File: src/rtl/fila_pkg.sv
// Shared types and helpers for the fila_param queue.
// Optional watermark output is enabled with FILA_WATERMARK_EN.
package fila_pkg;

  typedef enum logic [1:0] {
    S_EMPTY   = 2'd0,
    S_PARTIAL = 2'd1,
    S_FULL    = 2'd2
  } fila_state_t;

  typedef enum logic {
    MODE_FIFO = 1'b0,
    MODE_LIFO = 1'b1
  } fila_mode_t;

  // Pointer advance with explicit wrap so DEPTH need not be a power of two.
  function automatic logic [31:0] fila_ptr_inc(input logic [31:0] ptr, input logic [31:0] depth);
    logic [31:0] nxt;
    if (ptr == depth - 32'd1) begin
      nxt = 32'd0;
    end else begin
      nxt = ptr + 32'd1;
    end
    return nxt;
  endfunction

endpackage

File: src/rtl/fila_param_if.sv
// Bus bundle between producer/consumer logic and the fila_param queue.
// almost_full exists only when FILA_WATERMARK_EN is defined.
interface fila_param_if #(
  parameter int WIDTH = 8,
  parameter int DEPTH = 8
);
  localparam int LW = $clog2(DEPTH + 1);

  logic [WIDTH-1:0] data_in;
  logic             enqueue_in;
  logic             dequeue_in;
  logic             mode_lifo;
  logic             clear_err;
  logic [WIDTH-1:0] data_out;
  logic             data_valid;
  logic [LW-1:0]    len_out;
  logic             full;
  logic             empty;
  logic             overflow;
  logic             underflow;
`ifdef FILA_WATERMARK_EN
  logic             almost_full;
`endif

  modport master (
    output data_in, enqueue_in, dequeue_in, mode_lifo, clear_err,
`ifdef FILA_WATERMARK_EN
    input  almost_full,
`endif
    input  data_out, data_valid, len_out, full, empty, overflow, underflow
  );

  modport slave (
    input  data_in, enqueue_in, dequeue_in, mode_lifo, clear_err,
`ifdef FILA_WATERMARK_EN
    output almost_full,
`endif
    output data_out, data_valid, len_out, full, empty, overflow, underflow
  );

endinterface

File: src/rtl/fila_param_edge_rise.sv
// Rising-edge detector: one cycle pulse when d goes from 0 to 1.
module edge_rise (
  input  logic clock_10KHz,
  input  logic reset,
  input  logic d,
  output logic rise
);
  logic d_q_r;

  // Previous-cycle sample of the request line.
  always_ff @(posedge clock_10KHz or negedge reset) begin
    if (!reset) begin
      d_q_r <= 1'b0;
    end else begin
      d_q_r <= d;
    end
  end

  assign rise = d & ~d_q_r;
endmodule

File: src/rtl/fila_param.sv
// Parametrised FIFO/LIFO buffer with edge-triggered commands and sticky errors.
// Define FILA_WATERMARK_EN to add AF_LEVEL and the almost_full output.
module fila_param
  import fila_pkg::*;
#(
  parameter int WIDTH = 8,
  parameter int DEPTH = 8
`ifdef FILA_WATERMARK_EN
  , parameter int AF_LEVEL = DEPTH - 2
`endif
) (
  input  logic         clock_10KHz,
  input  logic         reset,
  fila_param_if.slave  bus
);
  localparam int PW = $clog2(DEPTH);
  localparam int LW = $clog2(DEPTH + 1);

  logic [WIDTH-1:0] mem_r [DEPTH];
  logic [WIDTH-1:0] data_out_r;
  logic             data_valid_r;
  logic [LW-1:0]    len_r;
  logic [PW-1:0]    head_r;
  logic [PW-1:0]    tail_r;
  fila_state_t      state_r;
  fila_mode_t       mode_r;
  logic             overflow_r;
  logic             underflow_r;

  logic             enq_s;
  logic             deq_s;
  logic             is_empty_s;
  logic             is_full_s;
  logic             lifo_s;
  logic             wr_en_s;
  logic [PW-1:0]    wr_idx_s;
  logic [PW-1:0]    rd_idx_s;
  logic [PW-1:0]    head_inc_s;
  logic [PW-1:0]    tail_inc_s;
  logic [LW-1:0]    len_nxt_s;

  edge_rise u_enq_edge (.clock_10KHz(clock_10KHz), .reset(reset), .d(bus.enqueue_in), .rise(enq_s));
  edge_rise u_deq_edge (.clock_10KHz(clock_10KHz), .reset(reset), .d(bus.dequeue_in), .rise(deq_s));

  // Operation decode: storage addressing, write enable and next element count.
  always_comb begin
    is_empty_s = (state_r == S_EMPTY);
    is_full_s  = (state_r == S_FULL);
    lifo_s     = (mode_r == MODE_LIFO);
    head_inc_s = PW'(fila_ptr_inc(32'(head_r), 32'(DEPTH)));
    tail_inc_s = PW'(fila_ptr_inc(32'(tail_r), 32'(DEPTH)));
    // The stack pointer is the element count itself.
    rd_idx_s   = lifo_s ? PW'(len_r - LW'(1)) : head_r;
    wr_idx_s   = lifo_s ? PW'(len_r) : tail_r;
    wr_en_s    = 1'b0;
    len_nxt_s  = len_r;
    if (enq_s && deq_s) begin
      wr_en_s = !is_empty_s && !lifo_s;
    end else if (enq_s) begin
      wr_en_s = !is_full_s;
      if (!is_full_s) begin
        len_nxt_s = len_r + LW'(1);
      end else begin
        len_nxt_s = len_r;
      end
    end else if (deq_s) begin
      if (!is_empty_s) begin
        len_nxt_s = len_r - LW'(1);
      end else begin
        len_nxt_s = len_r;
      end
    end else begin
      len_nxt_s = len_r;
    end
  end

  // Storage array; deliberately not reset.
  always_ff @(posedge clock_10KHz) begin
    if (wr_en_s) begin
      mem_r[wr_idx_s] <= bus.data_in;
    end
  end

  // Control FSM, pointers, output data and sticky error flags.
  always_ff @(posedge clock_10KHz or negedge reset) begin
    if (!reset) begin
      state_r      <= S_EMPTY;
      mode_r       <= MODE_FIFO;
      head_r       <= '0;
      tail_r       <= '0;
      len_r        <= '0;
      data_out_r   <= '0;
      data_valid_r <= 1'b0;
      overflow_r   <= 1'b0;
      underflow_r  <= 1'b0;
    end else begin
      data_valid_r <= 1'b0;
      len_r        <= len_nxt_s;
      overflow_r   <= (enq_s & ~deq_s & is_full_s) | (overflow_r & ~bus.clear_err);
      underflow_r  <= (deq_s & ~enq_s & is_empty_s) | (underflow_r & ~bus.clear_err);
      if (is_empty_s && !enq_s) begin
        mode_r <= fila_mode_t'(bus.mode_lifo);
      end else begin
        mode_r <= mode_r;
      end
      if (enq_s && deq_s) begin
        data_valid_r <= 1'b1;
        if (!is_empty_s && !lifo_s) begin
          data_out_r <= mem_r[head_r];
          head_r     <= head_inc_s;
          tail_r     <= tail_inc_s;
        end else begin
          data_out_r <= bus.data_in;
        end
      end else if (enq_s) begin
        if (!is_full_s && !lifo_s) begin
          tail_r <= tail_inc_s;
        end else begin
          tail_r <= tail_r;
        end
        case (state_r)
          S_EMPTY:   state_r <= S_PARTIAL;
          S_PARTIAL: state_r <= (len_r == LW'(DEPTH - 1)) ? S_FULL : S_PARTIAL;
          default:   state_r <= state_r;
        endcase
      end else if (deq_s) begin
        if (!is_empty_s) begin
          data_out_r   <= mem_r[rd_idx_s];
          data_valid_r <= 1'b1;
          if (!lifo_s) begin
            head_r <= head_inc_s;
          end else begin
            head_r <= head_r;
          end
        end else begin
          data_out_r <= data_out_r;
        end
        case (state_r)
          S_PARTIAL: state_r <= (len_r == LW'(1)) ? S_EMPTY : S_PARTIAL;
          S_FULL:    state_r <= S_PARTIAL;
          default:   state_r <= state_r;
        endcase
      end else begin
        state_r <= state_r;
      end
    end
  end

`ifdef FILA_WATERMARK_EN
  logic almost_full_r;

  // Watermark tracks the same next count that len_out loads.
  always_ff @(posedge clock_10KHz or negedge reset) begin
    if (!reset) begin
      almost_full_r <= 1'b0;
    end else begin
      almost_full_r <= (32'(len_nxt_s) >= $unsigned(AF_LEVEL));
    end
  end

  assign bus.almost_full = almost_full_r;
`endif

  assign bus.data_out   = data_out_r;
  assign bus.data_valid = data_valid_r;
  assign bus.len_out    = len_r;
  assign bus.full       = is_full_s;
  assign bus.empty      = is_empty_s;
  assign bus.overflow   = overflow_r;
  assign bus.underflow  = underflow_r;
endmodule

File: src/flat_wrapper.sv
// flat-port wrapper written by rule: the top's interface ports become plain ports
module fila_param_flat import fila_pkg::*;
#(
  parameter int WIDTH = 8,
  parameter int DEPTH = 8

)
  (clock_10KHz, reset, bus_data_in, bus_enqueue_in, bus_dequeue_in, bus_mode_lifo, bus_clear_err, bus_data_out, bus_data_valid, bus_len_out, bus_full, bus_empty, bus_overflow, bus_underflow);
  fila_param_if #(.WIDTH(WIDTH), .DEPTH(DEPTH)) bus_i ();
  input  logic clock_10KHz;
  input  logic reset;
  input wire logic [$bits(bus_i.data_in)-1:0] bus_data_in;
  input wire logic [$bits(bus_i.enqueue_in)-1:0] bus_enqueue_in;
  input wire logic [$bits(bus_i.dequeue_in)-1:0] bus_dequeue_in;
  input wire logic [$bits(bus_i.mode_lifo)-1:0] bus_mode_lifo;
  input wire logic [$bits(bus_i.clear_err)-1:0] bus_clear_err;
  output wire logic [$bits(bus_i.data_out)-1:0] bus_data_out;
  output wire logic [$bits(bus_i.data_valid)-1:0] bus_data_valid;
  output wire logic [$bits(bus_i.len_out)-1:0] bus_len_out;
  output wire logic [$bits(bus_i.full)-1:0] bus_full;
  output wire logic [$bits(bus_i.empty)-1:0] bus_empty;
  output wire logic [$bits(bus_i.overflow)-1:0] bus_overflow;
  output wire logic [$bits(bus_i.underflow)-1:0] bus_underflow;
  assign bus_i.data_in = bus_data_in;
  assign bus_i.enqueue_in = bus_enqueue_in;
  assign bus_i.dequeue_in = bus_dequeue_in;
  assign bus_i.mode_lifo = bus_mode_lifo;
  assign bus_i.clear_err = bus_clear_err;
  assign bus_data_out = bus_i.data_out;
  assign bus_data_valid = bus_i.data_valid;
  assign bus_len_out = bus_i.len_out;
  assign bus_full = bus_i.full;
  assign bus_empty = bus_i.empty;
  assign bus_overflow = bus_i.overflow;
  assign bus_underflow = bus_i.underflow;
  fila_param #(.WIDTH(WIDTH), .DEPTH(DEPTH)) u_core (.clock_10KHz(clock_10KHz), .reset(reset), .bus(bus_i));
endmodule
File: config.mk
export PLATFORM = asap7
export DESIGN_NAME = fila_param_flat
export DESIGN_NICKNAME = d
export VERILOG_FILES = /design/src/rtl/fila_pkg.sv /design/src/rtl/fila_param_if.sv /design/src/rtl/fila_param_edge_rise.sv /design/src/rtl/fila_param.sv /design/src/flat_wrapper.sv
export SDC_FILE = /design/constraint.sdc
export NUM_CORES = 1
export LEC_CHECK = 0
export BUFFER_PORTS_ARGS = -buffer_cell BUFx2_ASAP7_75t_R
export CAP_MARGIN = 25
export CORE_AREA = 1 1 12.5 12.7
export CORNER = WC
export CTS_CLUSTER_SIZE = 16
export DETAILED_ROUTE_END_ITERATION = 8
export DIE_AREA = 0 0 13.5 13.7
export GPL_TIMING_DRIVEN = 0
export MAX_ROUTING_LAYER = M5
export PLACE_DENSITY_LB_ADDON = 0.25
export SKIP_LAST_GASP = 1
export SYNTH_ARGS = -nofsm -noshare
export SYNTH_HDL_FRONTEND = slang
export SYNTH_HIERARCHICAL = 1
export SYNTH_MINIMUM_KEEP_SIZE = 0
export SYNTH_SLANG_ARGS = --single-unit
File: constraint.sdc
# times in ps, capacitances in fF
create_clock -name clock_10KHz -period 510 [get_ports clock_10KHz]
set_input_delay 76.5 -clock clock_10KHz [delete_from_list [all_inputs] [get_ports clock_10KHz]]
set_output_delay 76.5 -clock clock_10KHz [all_outputs]
set_load 10 [all_outputs]
==> flow_metrics.env, run 1 <==
export IMPL_grt_usage_pct=16.2
export IMPL_cts_tree="built"
export IMPL_worst_pin_slew_ps=176
export IMPL_n_fill_cell=713
export IMPL_drt_iter0_drc=203
export IMPL_critical_path_max_fanout=10
export IMPL_cap_violations=0
export IMPL_die_area_um2=185
export IMPL_h_tree_depth=3
export IMPL_row_count=43
export IMPL_num_vias=6124
export IMPL_setup_ws_ps=4.43
export IMPL_synthCells=627
export IMPL_crit_chain="BUFx12f > XNOR2x1 > BUFx6f > OA211x2 > AO21x1 > OR3x1 > AO32x1 > AOI22x1"
export IMPL_maxSlewHeadroom_pct=45.1
export IMPL_finalInstanceArea_um2=87.2
export IMPL_overflow=0
export IMPL_antenna_cells=0
export IMPL_fin_setup_tns_ps=0
export IMPL_clock_sinks=90
export IMPL_setup_violations=0
export IMPL_dp_cells=758
export IMPL_ant_nets=0
export IMPL_route_m4_wl_um=213
export IMPL_async_flop_share_pct=28.9
export IMPL_power_switching_uw=504
export IMPL_crit_family="compound AO/OA/AOI/OAI gates"
export IMPL_finalCritPeriodShare_pct=99.1
export IMPL_die_width_um=13.5
export IMPL_synth_top_area_share_pct=23.4
export IMPL_power_density_nw_per_um2=14000
export IMPL_leakage_nw=953
export IMPL_hp_class="input pin to asynchronous set/reset pin"
export IMPL_run_status="finished, final reports clean"
export IMPL_reg2reg_slack_ps=4
export IMPL_clock_skew_ps=7.16
export IMPL_grt_max_degree=27
export IMPL_synth_ff_type="DFFHQNx1"
export IMPL_final_hold_viol_count=0
export IMPL_drc_errors=0
export IMPL_cts_buffers=9
export IMPL_dpl_hpwl_mm=1.37
export IMPL_final_common_cell="AO21x1"
export IMPL_drv_slew=0
export IMPL_io_pin_count=31
export IMPL_die_y_um=13.7
export IMPL_mostFrequentLayoutCells="111 x AO21x1, 64 x DFFHQNx1, 61 x BUFx2"
export IMPL_placed_cell_area_um2=84.9
export IMPL_worstSkewPairLatency_ps=97
export IMPL_netlist_top_cell_by_area="DFFHQNx1"
export IMPL_fin_crit_ps=506
export IMPL_grt_pass1_vias=5367
export IMPL_drt_total_wl_mm=1.87
export IMPL_clock_path_buffers=2
export IMPL_io_buffers=22
export IMPL_p_comb_share_pct=61.8
export IMPL_clockPowerShare_pct=7.5
export IMPL_peakVddDrop_mv=5.26
export IMPL_multi_input_area_um2=44.0
export IMPL_vias_per_cell=7.83
export IMPL_place_congestion=0.721
export IMPL_synth_area_leaders="DFFHQNx1 23%, DFFASRHQNx1 12%, AO21x1 12%, OA211x2 7.2%, NAND2x1 4.8%"
export IMPL_reg2reg_to="u_core/bus.data_out[1]"
export IMPL_sw_frac_of_total_pct=41.1
export IMPL_clock_fmax_mhz=1980
export IMPL_synth_distinct_cells=38
export IMPL_fin_nets=706
export IMPL_synth_seq_cells=90
export IMPL_wl_per_cell_um=2.39
export IMPL_route_m3_wl_um=899
export IMPL_placeableCoreArea_um2=133
export IMPL_synth_avg_cell_area_um2=0.127
export IMPL_seq_area_um2=28.5
export IMPL_instances_no_fill=782
export IMPL_critPathKind="flip-flop to flip-flop"
export IMPL_cpPeakStageDelay_ps=110
export IMPL_seq_area_frac_synth_pct=35.8
export IMPL_grt_pass1_wl_mm=2.87
export IMPL_crit_required_ps=573
export IMPL_crit_path_start_kind="flip-flop"
export IMPL_place_ws_ps=-6.45
export IMPL_cp_num_buf_inv=2
export IMPL_crit_arrival_ps=568
export IMPL_rsz0062_at_grt="true"
export IMPL_start_util_pct=60.0
export IMPL_wl_m2_um=713
export IMPL_drive_gt1_share_pct=37.9
export IMPL_syn2layout_area_growth_pct=9.38
export IMPL_clk_pin_slew_ps=41
export IMPL_yosys_warnings=35
export IMPL_critPathCaptureType="flip-flop"
export IMPL_whs_ps=24.9
export IMPL_worstRegToRegCells=8
export IMPL_dr_pass1_iters=4
export IMPL_r2r_start="u_core/bus.len_out[1]"
export IMPL_crit_slowest_cell="DFFASRHQNx1"
export IMPL_p_int_uw=720
export IMPL_root_buffer="BUFx4"
export IMPL_seqPwrFrac_pct=30.7
export IMPL_synth_area_um2=79.8
[per-stage QoR]
stage,util (%),power [mW]
6_report,65.6,1.23
5_1_grt,65.6,1.26
4_1_cts,65.4,1.21
3_5_place_dp,63.9,1.12
3_3_place_gp,63.9,1.11
2_1_floorplan,-,1.01
[power by group through the flow]
stage	Combinational [mW]	Clock, mW	Sequential [mW]
4_1_cts	0.745	0.0925	0.373
5_1_grt	0.782	0.0977	0.380
6_report	0.757	0.0925	0.376
3_3_place_gp	0.730	0	0.379
2_1_floorplan	0.648	0	0.364
3_5_place_dp	0.737	0	0.380
[layout make-up]
| cell class | count | area share (%) |
|---|---|---|
| inverter | 44 | 2.34 |
| clock buffer | 11 | 1.42 |
| buffer | 56 | 5.95 |
| tie | 26 | 1.30 |
| timing repair buffer | 31 | 2.59 |
| multi-input combinational | 434 | 50.5 |
| sequential | 90 | 32.7 |
| clock inverter | 4 | 0.368 |
| tap | 86 | 2.87 |
[state kept, by name, summed over array words and instances, names as in the netlist, 2 cells and up]
register / count
u_core/state_r: 2
u_core/head_r: 3
u_core/bus.len_out: 4
u_core/mem_r: 64
u_core/bus.data_out: 8
u_core/tail_r: 3
[synth_stat cells (9+ instances only)]
| cell type | n |
|---|---|
| XNOR2x2 | 11 |
| AO21x1 | 111 |
| BUFx6f | 9 |
| NAND2x1 | 44 |
| OR3x1 | 26 |
| AND2x2 | 34 |
| NOR2x1 | 42 |
| OA21x2 | 36 |
| DFFASRHQNx1 | 26 |
| BUFx3 | 13 |
| DFFHQNx1 | 64 |
| AO32x1 | 11 |
| OA211x2 | 49 |
| INVx1 | 39 |
| AO221x1 | 10 |
| BUFx2 | 32 |
| AND3x1 | 15 |
[kinds of logic (layout without fill, tap and decap cells)]
kind of cell / count (synthesis) / count (layout) / share of synthesized area (%)
compound gates: 239 / 239 / 31.3
simple gates: 180 / 180 / 20.7
buf+inv: 100 / 146 / 9.03
flops: 90 / 90 / 35.8
xor+xnor: 15 / 15 / 3.05
other cells: 3 / 26 / 0.165
[timing repair]
item / in CTS / in global routing
setup endpoints to repair: 9 / 22
pin swaps: 1 / 0
gates cloned: 0 / 0
hold buffers: 3 / 2
resized for setup: 0 / 4
setup buffers: 4 / 0
endpoints found under the hold margin: 2 / 2
[worst register-to-register path: stages (launching register included)]
cell	delay [ps]
DFFASRHQNx1	110
BUFx12f	41
XNOR2x1	59
BUFx6f	52
OA211x2	51
AO21x1	37
OR3x1	46
AO32x1	51
AOI22x1	24
[how the worst max path moves through the flow]
| stage | slack (ps) | cells past startpoint | to | start |
|---|---|---|---|---|
| 2_1_floorplan | 25 | 7 | u_core/bus.data_out[0] | u_core/bus.len_out[2] |
| 3_5_place_dp | -6 | 12 | u_core/mem_r[6][6] | bus_dequeue_in |
| 5_1_grt | -6 | 8 | u_core/bus.data_out[2] | u_core/bus.len_out[1] |
| 6_report | 4 | 8 | u_core/bus.data_out[1] | u_core/bus.len_out[1] |
| 4_1_cts | 3 | 8 | u_core/bus.data_out[2] | u_core/bus.len_out[1] |
| 3_3_place_gp | -6 | 12 | u_core/mem_r[6][7] | bus_dequeue_in |
[routing by layer]
| metal | vias up | track usage (%) | part of all wire [%] |
|---|---|---|---|
| M1 | 2277 | - | - |
| M2 | 3326 | 31.0 | 38 |
| M3 | 483 | 23.7 | 48 |
| M4 | 38 | 2.94 | 11 |
| M5 | 0 | 3.37 | 2.2 |
| M6 | 0 | - | 0 |
| M7 | - | - | 0 |
Power figures use the tool's default switching activity.
==> inputs of run 2 (changes only) <==
--- a/config.mk
+++ b/config.mk
@@ -21,3 +21,4 @@
 export SYNTH_HIERARCHICAL = 1
 export SYNTH_MINIMUM_KEEP_SIZE = 0
 export SYNTH_SLANG_ARGS = --single-unit
+export TNS_END_PERCENT = 100
==> constraint.sdc (replaced) <==
# times in ps, capacitances in fF
create_clock -name clock_10KHz -period 530 [get_ports clock_10KHz]
set_input_delay 79.5 -clock clock_10KHz [delete_from_list [all_inputs] [get_ports clock_10KHz]]
set_output_delay 79.5 -clock clock_10KHz [all_outputs]
set_load 10 [all_outputs]
==> flow_metrics.env, run 2 (synthesis results as in run 1) <==
export IMPL_run_status="finished, final reports clean"
export IMPL_cts_buffers=9
export IMPL_num_vias=6072
export IMPL_clock_fmax_mhz=1920
export IMPL_finalCritPeriodShare_pct=98.2
export IMPL_drt_iter0_drc=169
export IMPL_antenna_cells=0
export IMPL_fin_crit_ps=520
export IMPL_grt_max_degree=27
export IMPL_h_tree_depth=3
export IMPL_grt_usage_pct=16.1
export IMPL_drv_slew=0
export IMPL_start_util_pct=60.0
export IMPL_io_buffers=22
export IMPL_rsz0062_at_grt="false"
export IMPL_largest_register_ff_count=64
export IMPL_grt_pass1_vias=5328
export IMPL_worst_pin_slew_ps=177
export IMPL_clock_path_buffers=2
export IMPL_worstSkewPairLatency_ps=98
export IMPL_dr_pass1_iters=4
export IMPL_route_m3_wl_um=890
export IMPL_endpoint="u_core/bus.data_out[1]"
export IMPL_multi_input_area_um2=43.9
export IMPL_fin_setup_tns_ps=0
export IMPL_clock_skew_ps=7.70
export IMPL_die_area_um2=185
export IMPL_dpl_hpwl_mm=1.37
export IMPL_syn2layout_area_growth_pct=8.76
export IMPL_place_congestion=0.721
export IMPL_clock_sinks=90
export IMPL_root_buffer="BUFx4"
export IMPL_placeableCoreArea_um2=133
export IMPL_maxSlewHeadroom_pct=44.7
export IMPL_grt_pass1_wl_mm=2.85
export IMPL_route_m4_wl_um=228
export IMPL_cts_tree="built"
export IMPL_regMostFlops="u_core/mem_r"
export IMPL_die_width_um=13.5
export IMPL_drt_total_wl_mm=1.86
export IMPL_reg2reg_to="u_core/bus.data_out[1]"
export IMPL_instances_no_fill=777
export IMPL_vias_per_cell=7.81
export IMPL_die_y_um=13.7
export IMPL_drc_errors=0
export IMPL_wl_per_cell_um=2.39
export IMPL_ant_nets=0
export IMPL_wl_m2_um=694
export IMPL_cap_violations=0
export IMPL_power_density_nw_per_um2=13500
export IMPL_n_fill_cell=715
export IMPL_row_count=43
export IMPL_peakVddDrop_mv=5.04
export IMPL_crit_arrival_ps=583
export IMPL_final_hold_viol_count=0
export IMPL_seq_area_um2=28.5
export IMPL_setup_violations=0
export IMPL_drive_gt1_share_pct=37.2
export IMPL_fin_nets=701
export IMPL_power_mw=1.17
export IMPL_r2r_start="u_core/bus.len_out[1]"
export IMPL_worstRegToRegCells=8
export IMPL_critPathCaptureType="flip-flop"
export IMPL_mostFrequentLayoutCells="111 x AO21x1, 64 x DFFHQNx1, 57 x BUFx2"
export IMPL_final_common_cell="AO21x1"
export IMPL_crit_required_ps=593
export IMPL_io_pin_count=31
export IMPL_hp_class="input pin to asynchronous set/reset pin"
export IMPL_overflow=0
export IMPL_critPathKind="flip-flop to flip-flop"
export IMPL_reg2reg_slack_ps=10
export IMPL_clk_pin_slew_ps=42
export IMPL_leakage_nw=945
export IMPL_crit_path_start_kind="flip-flop"
export IMPL_worstSetupStartpoint="u_core/bus.len_out[1]"
export IMPL_dp_cells=758
export IMPL_critical_path_max_fanout=10
## run 2: worst min path at each step
stage	start	to	slack, ps	depth (start not counted)
2_1_floorplan	reset	u_core/bus.data_out[0]	51	0
4_1_cts	bus_enqueue_in	u_core/u_enq_edge/d_q_r	2	2
3_3_place_gp	u_core/bus.data_out[7]	u_core/bus.data_out[7]	83	1
5_1_grt	bus_dequeue_in	u_core/u_deq_edge/d_q_r	1	2
6_report	reset	u_core/u_enq_edge/d_q_r	4	1
3_5_place_dp	u_core/bus.data_out[1]	u_core/bus.data_out[1]	84	1
## run 2: per-stage QoR
step / worst slack, ps / area, um2 / hold WS, ps / util (%)
after detailed placement: 10.5 / 84.9 / 84.0 / 63.9
after global routing: 3.18 / 86.8 / 0.960 / 65.3
after CTS: 12.8 / 86.6 / 2.18 / 65.1
final: 9.53 / 86.8 / 3.93 / 65.3
after floorplan: 44.6 / 80.8 / 51.3 / -
after global placement: 11.4 / 84.9 / 83.4 / 63.9
## run 2: where the power goes
group	switching [mW]	leakage, nW	internal [mW]
Clock	0.0534	25.9	0.0357
Combinational	0.356	650	0.366
Sequential	0.0722	269	0.289
## run 2: critical path, stage by stage (launching register included)
cell and delay [ps]:
DFFASRHQNx1 110, BUFx12f 41, XNOR2x1 62, OAI21x1 51, BUFx3 53, AO21x1 38, OR3x1 50, AO32x1 51
AOI22x1 24
## run 2: layer usage
layer  vias up  GRT usage (%)  share of wire, %
M1        2267              -                 -
M2        3284           31.0                37
M3         484           23.4                48
M4          37           2.98                12
M5           0           3.35               2.3
M6           0              -                 0
M7           -              -                 0
## run 2: cell type report
type,instances,share of cell area [%]
Tap cell,86,2.89
Tie cell,26,1.31
Clock inverter,4,0.370
Multi-Input combinational cell,434,50.6
Timing Repair Buffer,26,2.18
Clock buffer,11,1.43
Inverter,44,2.35
Sequential cell,90,32.9
Buffer,56,5.97
## run 2: timing repair
action                                 in CTS  in global routing
setup endpoints to repair                   0                  1
resized for setup                           0                  1
endpoints found under the hold margin       2                  1
setup buffers                               0                  1
hold buffers                                2                  1
==> inputs of run 3 (changes only) <==
--- a/config.mk
+++ b/config.mk
@@ -14,7 +14,7 @@
 export DIE_AREA = 0 0 13.5 13.7
 export GPL_TIMING_DRIVEN = 0
 export MAX_ROUTING_LAYER = M5
-export PLACE_DENSITY_LB_ADDON = 0.25
+export PLACE_DENSITY = 0.91
 export SKIP_LAST_GASP = 1
 export SYNTH_ARGS = -nofsm -noshare
 export SYNTH_HDL_FRONTEND = slang
==> flow_metrics.env, run 3 (synthesis results as in run 1) <==
export IMPL_power_density_nw_per_um2=13500
export IMPL_num_vias=6077
export IMPL_drive_gt1_share_pct=37.1
export IMPL_instances_no_fill=776
export IMPL_die_y_um=13.7
export IMPL_critPathKind="flip-flop to flip-flop"
export IMPL_reg2reg_slack_ps=13
export IMPL_dpl_hpwl_mm=1.35
export IMPL_dr_pass1_iters=4
export IMPL_drc_errors=0
export IMPL_maxSlewHeadroom_pct=44.5
export IMPL_cts_tree="built"
export IMPL_ctsResizeCount=0
export IMPL_drt_total_wl_mm=1.76
export IMPL_finalCritPeriodShare_pct=97.5
export IMPL_drt_iter0_drc=207
export IMPL_crit_arrival_ps=579
export IMPL_crit_path_start_kind="flip-flop"
export IMPL_clock_fmax_mhz=1930
export IMPL_route_m3_wl_um=894
export IMPL_cts_setup_buffers=0
export IMPL_final_common_cell="AO21x1"
export IMPL_wl_per_cell_um=2.27
export IMPL_placeableCoreArea_um2=133
export IMPL_grt_usage_pct=15.4
export IMPL_wl_m2_um=603
export IMPL_cts_buffers=9
export IMPL_rsz0062_at_grt="false"
export IMPL_die_area_um2=185
export IMPL_crit_required_ps=592
export IMPL_largest_register_ff_count=64
export IMPL_row_count=43
export IMPL_hp_class="input pin to asynchronous set/reset pin"
export IMPL_cpPeakStageDelay_ps=110
export IMPL_worstSkewPairLatency_ps=101
export IMPL_cp_num_buf_inv=2
export IMPL_crit_chain="BUFx12f > XNOR2x1 > OAI21x1 > BUFx2 > AO21x1 > OA22x2 > AO32x1 > AOI22x1"
export IMPL_io_buffers=22
export IMPL_fin_nets=699
export IMPL_whs_ps=3.20
export IMPL_peakVddDrop_mv=4.61
export IMPL_fin_setup_tns_ps=0
export IMPL_route_m4_wl_um=233
export IMPL_die_width_um=13.5
export IMPL_grt_pass1_vias=5540
export IMPL_start_util_pct=60.0
export IMPL_grt_pass1_wl_mm=2.78
export IMPL_root_buffer="BUFx4"
export IMPL_h_tree_depth=3
export IMPL_drv_slew=0
export IMPL_regMostFlops="u_core/mem_r"
export IMPL_leakage_nw=946
export IMPL_crit_family="compound AO/OA/AOI/OAI gates"
export IMPL_syn2layout_area_growth_pct=9.05
export IMPL_clock_skew_ps=9.53
export IMPL_run_status="finished, final reports clean"
export IMPL_vias_per_cell=7.83
export IMPL_place_congestion=0.659
export IMPL_fin_crit_ps=517
export IMPL_clock_path_buffers=2
export IMPL_power_mw=1.17
export IMPL_final_hold_viol_count=0
export IMPL_clk_pin_slew_ps=46
export IMPL_dp_cells=758
export IMPL_io_pin_count=31
export IMPL_worst_pin_slew_ps=178
export IMPL_critPathCaptureType="flip-flop"
export IMPL_grt_max_degree=27
export IMPL_overflow=0
export IMPL_setup_violations=0
export IMPL_ant_nets=0
export IMPL_cap_violations=0
export IMPL_antenna_cells=0
export IMPL_clock_sinks=90
export IMPL_crit_slowest_cell="DFFASRHQNx1"
export IMPL_critical_path_max_fanout=10
export IMPL_mostFrequentLayoutCells="111 x AO21x1, 64 x DFFHQNx1, 56 x BUFx2"
-- run 3: changes by cell type in the layout (fill, tap and decap cells not counted), sizes merged --
cell | before | now
BUF | 93 | 92
CKINVDC | 0 | 1
INV | 48 | 47
-- run 3: per-layer routing --
metal | vias to the layer above | track usage (%) | part of all wire (%)
M6 | 0 | - | 0
M3 | 537 | 24.6 | 51
M4 | 50 | 3.77 | 13
M7 | - | - | 0
M5 | 0 | 2.38 | 1.8
M1 | 2267 | - | -
M2 | 3223 | 26.9 | 34
-- run 3: report_power, final --
group | internal, mW | leakage, nW | switching [mW]
Sequential | 0.289 | 269 | 0.0702
Combinational | 0.364 | 648 | 0.355
Clock | 0.0392 | 29.4 | 0.0564
Total | 0.692 | 946 | 0.482
-- run 3: final cells by class --
type	count	area (um2)
fill	649	45.9
timing repair buffer	24	1.75
tap	86	2.51
multi-input combinational	434	43.9
tie	26	1.14
inverter	44	2.04
sequential	90	28.5
buffer	56	5.16
clock buffer	12	1.36
clock inverter	4	0.598
-- run 3: path summary, 6_finish.rpt --
path / startpoint / endpoint / cells past startpoint
setup / recovery: u_core/bus.len_out[1] / u_core/bus.data_out[0] / 8
hold / removal: reset / u_core/bus.data_out[1] / 1
setup reg to reg: u_core/bus.len_out[1] / u_core/bus.data_out[0] / 8
hold reg to reg: u_core/bus.data_out[1] / u_core/bus.data_out[1] / 1
max in group asynchronous: reset / u_core/bus.data_valid / 1
min in group clock_10KHz: bus_enqueue_in / u_core/u_enq_edge/d_q_r / 2
-- run 3: repair_timing --
action                                  CTS  global route
hold buffers                              2             0
hold endpoints to repair                  2             0
endpoints found under the setup margin    0             0
-- run 3: worst reg2reg max path, stage delays in order, from the launching register on --
cell         delay (ps)
DFFASRHQNx1         110
BUFx12f              41
XNOR2x1              61
OAI21x1              52
BUFx2                62
AO21x1               41
OA22x2               41
AO32x1               52
AOI22x1              23
-- run 3: metrics by stage --
step                utilization, %  area, um2  setup slack [ps]
finish                        65.4       87.0              13.1
global route                  65.4       87.0              3.67
CTS                           65.4       87.0              18.7
detailed placement            63.9       84.9              14.7
global placement              63.9       84.9              17.4
floorplan                        -       80.8              44.6
